File: src/rtl/vga_sync_gen.sv
// vga_sync_gen: parameterised VGA raster timing generator.
// Counts pixels and lines, and produces hsync/vsync/blank plus
// line/frame start strobes for the downstream sprite and paddle renderers.
// All registered outputs are computed from next-state counter values, so
// sync, blank and the strobes line up with the hcount/vcount of the same cycle.

module vga_sync_gen #(
  parameter int   H_ACTIVE = 800,
  parameter int   H_FP     = 56,
  parameter int   H_SYNC   = 120,
  parameter int   H_BP     = 64,
  parameter int   V_ACTIVE = 600,
  parameter int   V_FP     = 37,
  parameter int   V_SYNC   = 6,
  parameter int   V_BP     = 23,
  parameter logic HS_POL   = 1'b1,
  parameter logic VS_POL   = 1'b1,
  parameter int   CLK_DIV  = 1
) (
  input  logic        clk,
  input  logic        rst,
  output logic [11:0] hcount,
  output logic [10:0] vcount,
  output logic        hsync,
  output logic        vsync,
  output logic        blank,
  output logic        pix_en,
  output logic        line_start,
  output logic        frame_start
);

  // Derived raster totals
  localparam int H_TOTAL = H_ACTIVE + H_FP + H_SYNC + H_BP;
  localparam int V_TOTAL = V_ACTIVE + V_FP + V_SYNC + V_BP;

  // Sized decode constants so every compare is width-matched
  localparam logic [11:0] H_LAST    = 12'(H_TOTAL - 1);
  localparam logic [11:0] H_VIS_END = 12'(H_ACTIVE);
  localparam logic [11:0] HS_FIRST  = 12'(H_ACTIVE + H_FP);
  localparam logic [11:0] HS_LAST   = 12'(H_ACTIVE + H_FP + H_SYNC - 1);

  localparam logic [10:0] V_LAST    = 11'(V_TOTAL - 1);
  localparam logic [10:0] V_VIS_END = 11'(V_ACTIVE);
  localparam logic [10:0] VS_FIRST  = 11'(V_ACTIVE + V_FP);
  localparam logic [10:0] VS_LAST   = 11'(V_ACTIVE + V_FP + V_SYNC - 1);

  localparam logic [3:0]  DIV_LAST  = 4'(CLK_DIV - 1);

  // Elaboration-time sanity checks on the mode parameters
  if (H_TOTAL > 4096) begin : g_err_htotal
    $error("vga_sync_gen: H_TOTAL=%0d does not fit the 12-bit hcount", H_TOTAL);
  end
  if (V_TOTAL > 2048) begin : g_err_vtotal
    $error("vga_sync_gen: V_TOTAL=%0d does not fit the 11-bit vcount", V_TOTAL);
  end
  if (H_ACTIVE < 1 || H_FP < 1 || H_SYNC < 1 || H_BP < 1) begin : g_err_hparam
    $error("vga_sync_gen: horizontal active/porch/sync parameters must be non-zero");
  end
  if (V_ACTIVE < 1 || V_FP < 1 || V_SYNC < 1 || V_BP < 1) begin : g_err_vparam
    $error("vga_sync_gen: vertical active/porch/sync parameters must be non-zero");
  end
  if (CLK_DIV < 1 || CLK_DIV > 16) begin : g_err_div
    $error("vga_sync_gen: CLK_DIV=%0d outside 1..16", CLK_DIV);
  end

  logic [3:0]  dcnt;
  logic        h_wrap;
  logic        v_wrap;
  logic [11:0] h_next;
  logic [10:0] v_next;
  logic        hs_active_next;
  logic        vs_active_next;
  logic        blank_next;

  // Pixel enable is a pure decode of the registered divider count
  assign pix_en = (dcnt == DIV_LAST);

  // Clock divider: counts clk cycles within one pixel period and wraps on pix_en
  always_ff @(posedge clk or posedge rst) begin
    if (rst) begin
      dcnt <= 4'd0;
    end else if (pix_en) begin
      dcnt <= 4'd0;
    end else begin
      dcnt <= dcnt + 4'd1;
    end
  end

  // Next-state raster position, including line and frame wrap detection
  always_comb begin
    h_wrap = pix_en && (hcount == H_LAST);
    v_wrap = h_wrap && (vcount == V_LAST);
    h_next = hcount;
    v_next = vcount;
    if (pix_en) begin
      if (h_wrap) begin
        h_next = 12'd0;
      end else begin
        h_next = hcount + 12'd1;
      end
    end
    if (h_wrap) begin
      if (v_wrap) begin
        v_next = 11'd0;
      end else begin
        v_next = vcount + 11'd1;
      end
    end
  end

  // Sync and blank windows decoded from the next position so they register in step
  always_comb begin
    hs_active_next = (h_next >= HS_FIRST) && (h_next <= HS_LAST);
    vs_active_next = (v_next >= VS_FIRST) && (v_next <= VS_LAST);
    blank_next     = (h_next >= H_VIS_END) || (v_next >= V_VIS_END);
  end

  // Raster counters and aligned timing outputs; async reset restarts at (0,0)
  always_ff @(posedge clk or posedge rst) begin
    if (rst) begin
      hcount      <= 12'd0;
      vcount      <= 11'd0;
      hsync       <= ~HS_POL;
      vsync       <= ~VS_POL;
      blank       <= 1'b0;
      line_start  <= 1'b0;
      frame_start <= 1'b0;
    end else begin
      hcount      <= h_next;
      vcount      <= v_next;
      hsync       <= hs_active_next ? HS_POL : ~HS_POL;
      vsync       <= vs_active_next ? VS_POL : ~VS_POL;
      blank       <= blank_next;
      line_start  <= h_wrap;
      frame_start <= v_wrap;
    end
  end

endmodule

File: config.mk
export PLATFORM = asap7
export DESIGN_NAME = vga_sync_gen
export DESIGN_NICKNAME = d
export VERILOG_FILES = /design/src/rtl/vga_sync_gen.sv
export SDC_FILE = /design/constraint.sdc
export NUM_CORES = 1
export LEC_CHECK = 0
export ABC_AREA = 0
export BUFFER_PORTS_ARGS = -buffer_cell BUFx2_ASAP7_75t_R
export CAP_MARGIN = 20
export CORE_ASPECT_RATIO = 1.75
export CORE_UTILIZATION = 35
export CORNER = BC
export CTS_CLUSTER_DIAMETER = 10
export CTS_CLUSTER_SIZE = 12
export DETAILED_ROUTE_END_ITERATION = 8
export PLACE_DENSITY = 0.55
export REMOVE_ABC_BUFFERS = 1
export SETUP_SLACK_MARGIN = 30.0
export SLEW_MARGIN = 20
export SYNTH_ARGS = -nofsm -noshare
export SYNTH_HDL_FRONTEND = slang
export SYNTH_SLANG_ARGS = --single-unit
File: constraint.sdc
# times in ps, capacitances in fF
create_clock -name clk -period 360 [get_ports clk]
set_clock_uncertainty 10 [all_clocks]
set_input_delay 72 -clock clk [delete_from_list [all_inputs] [get_ports clk]]
set_output_delay 72 -clock clk [all_outputs]
set_load 5 [all_outputs]
## Yosys cells after proc, flatten, opt, wreduce, memory -nomap -nowiden

Cells that the tools add are included.

- Bits in registers: 32
- Bits of input ports: 2
- Output and inout bits: 29
- Word-level logic and storage cells: 32

- Add/sub/neg operators: 3
- Magnitude comparators: 6
- Eq/ne operators: 2
- Muxes and demuxes: 7
- Reductions and logical operators: 6

Operator list:

| cell | number |
|---|---|
| 12-bit by 10-bit >= comparator with 1-bit output, second input constant | 2 |
| 12-bit two-way mux | 2 |
| 11-bit by 10-bit >= comparator with 1-bit output, second input constant | 2 |
| 11-bit two-way mux | 2 |
| 12-bit by 1-bit adder with 12-bit output, second input constant | 1 |
| 12-bit by 11-bit == test with 1-bit output, second input constant | 1 |
| 12-bit by 10-bit less-or-equal comparator with 1-bit output, second input constant | 1 |
| 11-bit by 1-bit adder with 11-bit output, second input constant | 1 |
| 11-bit by 10-bit == test with 1-bit output, second input constant | 1 |
| 11-bit by 10-bit less-or-equal comparator with 1-bit output, second input constant | 1 |
| 4-bit by 1-bit adder with 4-bit output, second input constant | 1 |
| 1-bit logical AND | 4 |
| 4-bit zero test | 1 |
| 4-bit two-way mux | 1 |
| 1-bit two-way mux | 2 |
| 1-bit logical OR | 1 |

## Depth between registers and ports, before layout

Gate-level depths: netlist (run 1).

- Word-level depth: 8
- Mapped depth: 10
- Gate-level depth less buffers: 8

## Least setup slack after synthesis (run 1)

No wires, ideal clock.

- Path type: reg2reg
- Start point: register dcnt[0]
- End point: register vsync
- Setup time: 14.6 ps
- Data arrival time: 243.6 ps
- Required time: 335.4 ps
- Setup slack: 91.8 ps
- Stages on the path, launching flop included: 10
- Path buffers: 2
- Period minus slack after synthesis: 268.2 ps
- Cell sequence: DFFASRHQNx1 > AND4x1 > BUFx6f > AND3x1 > AND4x1 > BUFx3 > OA211x2 > OA211x2 > AND3x1 > OA21x2

- Word-level cells in the longest chain between the ends: 8
- Elaborated cells between the ends (all ways): 9
- Those cells by class: 2 x order compare; 3 x mux; 4 x reduce/logical

RTL lines:

| item | line | source |
|---|---|---|
| start: declaration | 66 | `logic [3:0] dcnt;` |
| start signal: assignment | 85 | `dcnt <= dcnt + 4'd1;` |
| 4-bit zero test * | 76 | `assign pix_en = (dcnt == DIV_LAST);` |
| named net pix_en | 27 | `output logic pix_en,` |
| 1-bit logical AND * | 91 | `h_wrap = pix_en && (hcount == H_LAST);` |
| 1-bit logical AND | 92 | `v_wrap = h_wrap && (vcount == V_LAST);` |
| 11-bit two-way mux | 103 | `if (v_wrap) begin` |
| 11-bit two-way mux * | 102 | `if (h_wrap) begin` |
| 11-bit by 10-bit >= comparator with 1-bit output / 11-bit by 10-bit less-or-equal comparator with 1-bit output (equally long branches) | 114 | `vs_active_next = (v_next >= VS_FIRST) && (v_next <= VS_LAST);` |
| 1-bit logical AND * | 114 |  |
| named net vs_active_next | 72 | `logic vs_active_next;` |
| 1-bit two-way mux * | 132 | `vsync <= vs_active_next ? VS_POL : ~VS_POL;` |
| end signal: assignment | 124 | `vsync <= ~VS_POL;` |
| end signal: assignment | 132 |  |
| end: declaration | 25 | `output logic vsync,` |

The timed path passes the listed nets; every way through them passes the cells marked *.

## Worst setup path after layout (run 1)

- Start point: register dcnt[0]
- End point: register vsync

- Word-level cells in the longest chain between the ends: 8
- Elaborated cells between the ends (all ways): 9
- Those cells by class: 2 x order compare; 3 x mux; 4 x reduce/logical

RTL lines:

| item | line |
|---|---|
| 4-bit zero test * | 76 |
| 1-bit logical AND * | 91 |
| 1-bit logical AND | 92 |
| 11-bit two-way mux | 103 |
| 11-bit two-way mux * | 102 |
| 11-bit by 10-bit >= comparator with 1-bit output / 11-bit by 10-bit less-or-equal comparator with 1-bit output (equally long branches) | 114 |
| 1-bit logical AND * | 114 |
| named net vs_active_next | 72 |
| 1-bit two-way mux * | 132 |

Marks and branches as above.

==> metrics.md, run 1 <==
| Metric | Value |
|---|---|
| Via density | 5.455 |
| Pre-antenna DRT Iters | 3 |
| Most frequent cells in the layout | INVx1, DFFASRHQNx1, TIEHIx1 |
| Post-synth top flop | DFFASRHQNx1 |
| Final Hold Viols | 0 |
| DRC | 0 |
| # fillers | 417 |
| WS Path Type | register to register |
| Area Overhead vs Synth | 25.17% |
| PD cells | about 5800 mW/mm^2 |
| Setup violators final | 0 |
| Quantity of I/O buffers inserted on ports | 30 |
| # IOs | 31 |
| DRT antenna net count | 0 |
| CP endpoint kind | register |
| Clock Power Share | 56.4% |
| Status | finished clean |
| Switching Fraction | 28.12% |
| H-tree lvl count | 2 |
| Max VDD drop | 1790 uV |
| Clock latency on the worst-skew pair | 42 ps |
| Initial DRC Count | 21 |
| CP top delay family | simple AND/OR/NAND/NOR gates |
| Clock slew at reported path FFs | 15 ps |
| Routed wire length per instance | 1.600 microns |
| Syn Area/Cell | around 0.15 sq um |
| Sequential share of the synthesized area | 46.53% |
| Commonest non-fill, non-tap cell in the layout | INVx1 |
| Sequential share of power | between 40% and 50% |
| Die Ht | 13.42 microns |
| Rows | approximately 40 |
| Gp weighted congestion | approximately 0.54 |
| Synth async-reset ratio | 100.0% |
| Worst path slowest cell | DFFASRHQNx1 |
| Internal power | about 0.14 mW |
| Yosys cell types | 32 |
| Dpl cells | 317 |
| Fin util | approximately 45% |
| Startpoint Class | register |
| Crit path DAT | 314 ps |
| Mapped Area | 26.07 sq um |
| CP required | between 300 and 400 ps |
| Tmin final | 296.2 ps |
| Grt ovf | 0 |
| Highest clock rate | 3376 MHz |
| CTS Hold Bufs | 0 |
| Initial core utilization | 36.34% |
| Core Region | 71.73 sq um |
| Leakage | 16.48 nW |
| Placed inst area | 31.70 sq um |
| Post-synthesis register bit count | 32 |
| Detailed placement HPWL | 410.7 microns |
| P_sw | 0.05319 mW |
| Cells after Synth | approximately 180 |
| RSZ-0062 raised after global routing | no |
| Die width | 8.523 microns |
| Most used cell along the critical path | AND3x1 |
| TritonCTS Buffers | 5 |
| Setup TNS | 0 ps |
| CTS tree | built |
| Fin crit share | 82.29% |
| Crit path buf inv count | 0 |
| Layout Nets | 244 |
| Clk root buf | BUFx4 |
| Diodes inserted | 0 |
| Relative slew slack | 35.46% |
| Total GRT Usage | 6.082% |
| Hold WS | 40.63 ps |
| Fin cells | 325 |
| Worst hold path class | register to register |
| Post-CTS setup buffers | 0 |
| Largest net degree at the start of global routing | 33 |
| Worst Path Max Fanout | 9 |
| Routed WL | 520 microns |
| Die ar. | ~110 sq um |
| Max incr delay on CP | ~54 ps |
| Cell area after layout | 32.63 sq um |
| Vias in the first global route | approximately 1.7k |
| CTS sink cnt | 32 |
| Worst-path cell chain | AND4x1 -> AND3x1 -> AND4x1 -> OA211x2 -> AND3x1 -> AND3x1 -> OA21x2 |
| Via count | between 1.5k and 2k |
| Slew Limit Fails | 0 |
| Post-CTS sizing | 0 |
| Combinational Power Share | 3.2% |
| Synth warn | 1 |
| Worst slew pin tran | 206.5 ps |
| Share of layout cells above drive strength 1 | between 30 and 40% |
| Max_cap viols | 0 |
| Clock Tree Buf Depth | 2 |
| First-pass GRT wire length | 833 microns |
## synth_stat cells (all sizes together) (2+ instances only)
cell | n | area (sq um)
AND2 | 7 | 0.6124
NAND3 | 2 | 0.4520
OR5 | 4 | 0.4666
AND3 | 8 | 0.6998
OA21 | 2 | 0.2041
BUF | 3 | 0.3062
OAI21 | 3 | 0.3499
XOR2 | 2 | 0.3208
OR3 | 8 | 0.6998
DFFASRHQN | 32 | 12.13
OA211 | 5 | 0.5832
NOR2 | 10 | 0.8748
OR4 | 5 | 0.5103
AND4 | 7 | 0.7144
OR2 | 8 | 0.6998
NAND2 | 5 | 0.4374
XNOR2 | 16 | 2.581
INV | 37 | 1.662
AO21 | 3 | 0.2624
AND5 | 3 | 0.3499
## layer usage
layer  track usage (%)  wire, microns  vias up
M7                   0              0        -
M6                   0              0        0
M5               2.533             18        0
M4               2.766             40       22
M3               13.68            298       85
M2               10.54            162      990
M1                   -              -      676
## final cells by class
class	count	area [sq um]	share of cell area [%]
clock buffers	7	0.8602	2.636
clock inverters	1	0.07290	0.2234
inverters	37	1.662	5.094
multi-input cells	104	11.93	36.55
flip-flops and latches	32	12.13	37.18
well taps	82	2.391	7.328
tie cells	32	1.400	4.290
repair buffers	30	2.187	6.702
## worst paths after layout
path | startpoint | endpoint | slack (ps) | cells past startpoint
min in group asynchronous | rst | line_start | 68 | 2
max in group asynchronous | rst | hcount[2] | 236 | 2
min reg2reg | hcount[11] | hsync | 41 | 1
max reg2reg | dcnt[0] | vsync | 64 | 7
max | dcnt[0] | vsync | 64 | 7
min | hcount[11] | hsync | 41 | 1
## worst register-to-register path, stage by stage (launching register included)
cell and delay, ps:
DFFASRHQNx1 54, AND4x1 48, AND3x1 36, AND4x1 49
OA211x2 33, AND3x1 19, AND3x1 17, OA21x2 16
## kinds of logic (layout without fill, tap and decap cells)
group | after synthesis | in the layout | share of synthesized area [%]
buf+inv | 40 | 75 | 7.550
xor+xnor | 18 | 18 | 11.13
other cells | 1 | 32 | 0.1678
simple gates | 68 | 68 | 25.62
compound gates | 18 | 18 | 9.004
flops | 32 | 32 | 46.53
## stage by stage
| step | total power [mW] | setup slack [ps] |
|---|---|---|
| finish | 0.1892 | 63.75 |
| detailed placement | 0.08446 | 68.10 |
| floorplan | 0.08366 | 65.54 |
| global placement | 0.08442 | 72.35 |
| CTS | 0.1908 | 65.27 |
| global route | 0.1951 | 54.47 |
## flip-flops by register name, summed over array words and instances, names as in the netlist
name,flops
vcount,11
vsync,1
blank,1
hsync,1
line_start,1
hcount,12
dcnt,4
frame_start,1
## power by group through the flow
stage / registers [mW] / logic [mW] / clock network [mW]
after global placement: 0.0784 / 0.00598 / 0
after CTS: 0.0763 / 0.00600 / 0.109
after floorplan: 0.0784 / 0.00524 / 0
after global routing: 0.0762 / 0.00662 / 0.112
after detailed placement: 0.0784 / 0.00602 / 0
final: 0.0763 / 0.00609 / 0.107
Power figures use the tool's default switching activity.
==> inputs of run 2 (changes only) <==
==> constraint.sdc (replaced) <==
# times in ps, capacitances in fF
create_clock -name clk -period 290 [get_ports clk]
set_clock_uncertainty 10 [all_clocks]
set_input_delay 58 -clock clk [delete_from_list [all_inputs] [get_ports clk]]
set_output_delay 58 -clock clk [all_outputs]
set_load 5 [all_outputs]
==> run 2 against run 1 <==
Effect of this change: sequential power rose by 24%; wire length increased by 0.77%; first-iteration DRC count is 29% higher; total power up 21%; clock-buffer cell count is the same; die area is the same; register-to-register slack got worse by 27 ps; critical endpoint unchanged; largest power group unchanged; highest routed layer unchanged.
==> metrics.md, run 2 (same netlist as run 1, synthesis figures left out) <==
| Metric | Value |
|---|---|
| Highest clock rate | about 3900 MHz |
| DRT antenna net count | 0 |
| Fin crit share | just under 90% |
| CTS sink cnt | 32 |
| Tmin final | 253.2 ps |
| Max VDD drop | 2232 uV |
| Routed wire length per instance | between 1.5 and 2 microns |
| Gp weighted congestion | 0.5288 |
| Rows | 41 |
| Setup TNS | 0 ps |
| Final Hold Viols | 0 |
| PD cells | between 6000 and 7000 mW/mm^2 |
| Setup violators final | 0 |
| Die width | 8.523 microns |
| Worst slew pin tran | 92.54 ps |
| RSZ-0062 raised after global routing | no |
| Status | finished clean |
| Hold WS | 25.58 ps |
| Routed WL | between 500 and 600 microns |
| R2R cell count | 7 |
| CTS tree | built |
| R2R setup slack | approximately 37 ps |
| # IOs | 31 |
| Core Region | 71.73 sq um |
| Crit path DAT | 270 ps |
| Max_cap viols | 0 |
| Clock latency on the worst-skew pair | slightly above 40 ps |
| CP endpoint kind | register |
| TritonCTS Buffers | 5 |
| Share of layout cells above drive strength 1 | 38.98% |
| R2R Path End | vsync |
| Max reg flops | 12 |
| Via count | 1777 |
| First-pass GRT wire length | 839 microns |
| Area Overhead vs Synth | 29.36% |
| Worst hold path class | primary input to async pin |
| Leakage | around 18 nW |
| Via density | 5.289 |
| Clock slew at reported path FFs | approximately 15 ps |
| Quantity of I/O buffers inserted on ports | 30 |
| Reg2reg start | hcount[5] |
| Cell area after layout | 33.72 sq um |
| Slew Limit Fails | 0 |
| Die ar. | 114.3 sq um |
| Total GRT Usage | 6.075% |
| Clk root buf | BUFx4 |
| Detailed placement HPWL | 428.2 microns |
| Total Power | 0.2288 mW |
| CP required | 307 ps |
| Pre-antenna DRT Iters | 3 |
| Relative slew slack | ~71% |
| Layout Nets | around 260 |
| Grt ovf | 0 |
| Worst Path Max Fanout | 5 |
| Die Ht | ~13 microns |
| Most frequent cells in the layout | INVx1, DFFASRHQNx1, TIEHIx1 |
| Top reg by flops | hcount |
| Initial DRC Count | 27 |
| Placed inst area | 32.05 sq um |
| Biggest regs | hcount: 12 flops, vcount: 11 flops, dcnt: 4 flops |
| Vias in the first global route | 1763 |
| DRC | 0 |
| Initial core utilization | between 30% and 40% |
| Clock Tree Buf Depth | 2 |
| H-tree lvl count | 2 |
| Commonest non-fill, non-tap cell in the layout | INVx1 |
| WS Path Type | register to register |
| Startpoint Class | register |
| Largest net degree at the start of global routing | 19 |
| Diodes inserted | 0 |
## run 2: worst max-delay path by stage
| stage | slack, ps | to | startpoint | depth (start not counted) |
|---|---|---|---|---|
| after CTS | 28 | vsync | dcnt[2] | 8 |
| after global placement | 19 | vsync | dcnt[2] | 7 |
| after floorplan | -4 | vsync | dcnt[0] | 7 |
| final | 37 | vsync | hcount[5] | 7 |
| after global routing | 31 | vsync | hcount[1] | 8 |
| after detailed placement | 18 | vsync | dcnt[2] | 7 |
## run 2: layer usage
metal | vias to the layer above | routed length, microns | global-route usage, % | part of all wire (%)
M1 | 699 | - | - | -
M2 | 996 | 168 | 10.11 | 32
M3 | 62 | 308 | 14.36 | 59
M4 | 20 | 29 | 2.236 | 5.5
M5 | 0 | 17 | 2.533 | 3.2
M6 | 0 | 0 | 0 | 0
M7 | - | 0 | 0 | 0
## run 2: metrics by stage
stage               utilization, %  setup slack (ps)  instances
floorplan                        -            -4.461        205
global placement             44.67             19.48        321
detailed placement           44.67             17.87        321
CTS                          46.24             28.23        330
global route                 47.01             30.87        336
finish                       47.01             36.82        336
## run 2: critical path, cell delays in order, from the launching register on
cell	delay (ps)
DFFASRHQNx1	55
INVx1	12
OR3x1	29
OR4x1	36
OR3x1	29
XNOR2x2	26
AND4x1	23
OA21x2	16
## run 2: area by class of cell
cell class / instances / area [sq um]
fillers: 413 / 38.01
flip-flops and latches: 32 / 12.13
multi-input cells: 104 / 11.97
repair buffers: 42 / 3.295
well taps: 82 / 2.391
inverters: 37 / 1.677
tie cells: 32 / 1.400
clock buffers: 7 / 0.8602
## run 2: what timing repair did
item	CTS	global route
pin swaps	4	2
endpoints found under the setup margin	2	2
setup buffers	2	6
hold buffers	0	0
resized for setup	2	2
## run 2: where the power goes
| part | total, mW | leakage (nW) | switching [mW] | internal, mW |
|---|---|---|---|---|
| combinational | 0.00792 | 14.4 | 0.00727 | 0.000642 |
| sequential | 0.0948 | 3.28 | 0 | 0.0948 |
| clock | 0.126 | 0.685 | 0.0540 | 0.0720 |
==> inputs of run 3 (changes only) <==
--- a/config.mk
+++ b/config.mk
@@ -14,7 +14,7 @@
 export CTS_CLUSTER_DIAMETER = 10
 export CTS_CLUSTER_SIZE = 12
 export DETAILED_ROUTE_END_ITERATION = 8
-export PLACE_DENSITY = 0.55
+export PLACE_DENSITY = 0.56
 export REMOVE_ABC_BUFFERS = 1
 export SETUP_SLACK_MARGIN = 30.0
 export SLEW_MARGIN = 20
==> constraint.sdc (replaced) <==
# times in ps, capacitances in fF
create_clock -name clk -period 290 [get_ports clk]
set_clock_uncertainty 10 [all_clocks]
set_input_delay 29 -clock clk [delete_from_list [all_inputs] [get_ports clk]]
set_output_delay 29 -clock clk [all_outputs]
set_load 5 [all_outputs]
==> run 3 against run 2 <==
Effect of this change: sequential share of layout area is 0.35 points higher; hold slack worse by 0.33 ps; via count is 0.34% lower; register-to-register slack hardly changed; utilization is 0.45 points lower; critical path type unchanged.
==> metrics.md, run 3 (same netlist as run 1, synthesis figures left out) <==
| Metric | Value |
|---|---|
| Startpoint Class | register |
| Most frequent cells in the layout | INVx1, DFFASRHQNx1, TIEHIx1 |
| Routed wire length per instance | 1.562 microns |
| Setup crit end | blank |
| Total GRT Usage | 6.161% |
| Diodes inserted | 0 |
| Slew Limit Fails | 0 |
| Reg2reg start | dcnt[3] |
| Detailed placement HPWL | 419.1 microns |
| Core Region | 71.73 sq um |
| Largest net degree at the start of global routing | 33 |
| Initial core utilization | 36.34% |
| Setup violators final | 0 |
| Via count | 1771 |
| CTS tree | built |
| Grt ovf | 0 |
| Gp weighted congestion | 0.5367 |
| DRT antenna net count | 0 |
| Clock Power Share | a little under three fifths |
| Crit path DAT | 280 ps |
| Clock Tree Buf Depth | 2 |
| Pre-antenna DRT Iters | 3 |
| Dpl cells | 320 |
| PD cells | 6881 mW/mm^2 |
| Combinational Power Share | 3.2% |
| R2R cell count | 7 |
| P_sw | 0.06431 mW |
| Die Ht | 13.42 microns |
| Fin cells | 333 |
| CP required | 316 ps |
| Worst setup path start | dcnt[3] |
| Worst hold path class | primary input to async pin |
| Worst slew pin tran | ~200 ps |
| Die width | ~8.5 microns |
| Area Overhead vs Synth | 28.13% |
| Clock slew at reported path FFs | 15 ps |
| CTS sink cnt | 32 |
| Via density | 5.318 |
| Commonest non-fill, non-tap cell in the layout | INVx1 |
| Initial DRC Count | 29 |
| RSZ-0062 raised after global routing | yes |
| Max_cap viols | 0 |
| R2R Path End | blank |
| Sequential share of power | 41.2% |
| Relative slew slack | 36.67% |
| Rows | 41 |
| Internal power | 0.1655 mW |
| Clock latency on the worst-skew pair | 41 ps |
| Biggest regs | hcount: 12 flops, vcount: 11 flops, dcnt: 4 flops |
| # IOs | 31 |
| Routed WL | 520 microns |
| Switching Fraction | 27.98% |
| Tmin final | 254.3 ps |
| WS Path Type | register to register |
| Max reg flops | 12 |
| Highest clock rate | 3932 MHz |
| Layout Nets | approximately 250 |
| Max VDD drop | 2867 uV |
| CP endpoint kind | register |
| Total Power | 0.2299 mW |
| First-pass GRT wire length | ~860 microns |
| R2R setup slack | 36 ps |
| Worst Path Max Fanout | 9 |
| DRC | 0 |
| Quantity of I/O buffers inserted on ports | 30 |
| Clk root buf | BUFx4 |
| CTS Hold Bufs | 0 |
| Share of layout cells above drive strength 1 | 38.25% |
| Leakage | 17.89 nW |
| Top reg by flops | hcount |
| Die ar. | 114.3 sq um |
| Final Hold Viols | 0 |
| Status | finished clean |
| H-tree lvl count | 2 |
| TritonCTS Buffers | 5 |
| Vias in the first global route | about 1.7k |
| Fin crit share | 87.69% |
==> run 3: cell type report <==
class / count / area (sq um)
clock buffer: 7 / 0.8165
fill: 403 / 38.33
tie: 32 / 1.400
tap: 82 / 2.391
sequential: 32 / 12.13
clock inverter: 1 / 0.07290
multi-input combinational: 104 / 11.97
inverter: 37 / 1.677
timing repair buffer: 38 / 2.945
==> run 3: power by group through the flow <==
stage	logic [mW]	registers [mW]	clock network, mW
floorplan	0.00650	0.0974	0
global placement	0.00746	0.0974	0
detailed placement	0.00744	0.0974	0
CTS	0.00744	0.0948	0.130
global route	0.00823	0.0947	0.135
finish	0.00746	0.0948	0.128
==> run 3: what timing repair did <==
item	in CTS	in global routing
pin swaps	3	3
setup endpoints to repair	2	2
setup buffers	2	3
gates resized for setup	4	0
==> run 3: routing by layer <==
layer	wire [microns]	global-route usage, %	share of wire (%)
M2	163	10.43	31
M3	303	14.38	58
M4	33	2.160	6.3
M5	19	2.717	3.7
M6	0	0	0
M7	0	0	0
==> run 3: how the worst min path moves through the flow <==
stage,endpoint,slack (ps)
6_report,line_start,25
3_3_place_gp,dcnt[3],39
4_1_cts,vcount[8],30
5_1_grt,line_start,31
3_5_place_dp,hsync,40
2_1_floorplan,hsync,36
==> run 3: per-stage QoR <==
step / util [%] / cell area, sq um / setup slack (ps) / setup TNS [ps] / hold slack [ps]
6_report: 46.57 / 33.40 / 35.70 / 0 / 25.25
3_3_place_gp: 44.55 / 31.96 / 19.45 / 0 / 39.49
5_1_grt: 46.57 / 33.40 / 28.86 / 0 / 30.64
3_5_place_dp: 44.55 / 31.96 / 17.72 / 0 / 39.53
4_1_cts: 46.20 / 33.14 / 30.07 / 0 / 30.01
2_1_floorplan: - / 27.12 / -4.461 / -4.461 / 35.62
==> run 3: worst max-delay path: stages (launching register included) <==
cell and delay (ps):
DFFASRHQNx1 45, AND4x2 34, NAND3x2 16, OR4x1 37
OR5x1 39, XNOR2x1 19, OR4x1 26, AO221x1 22
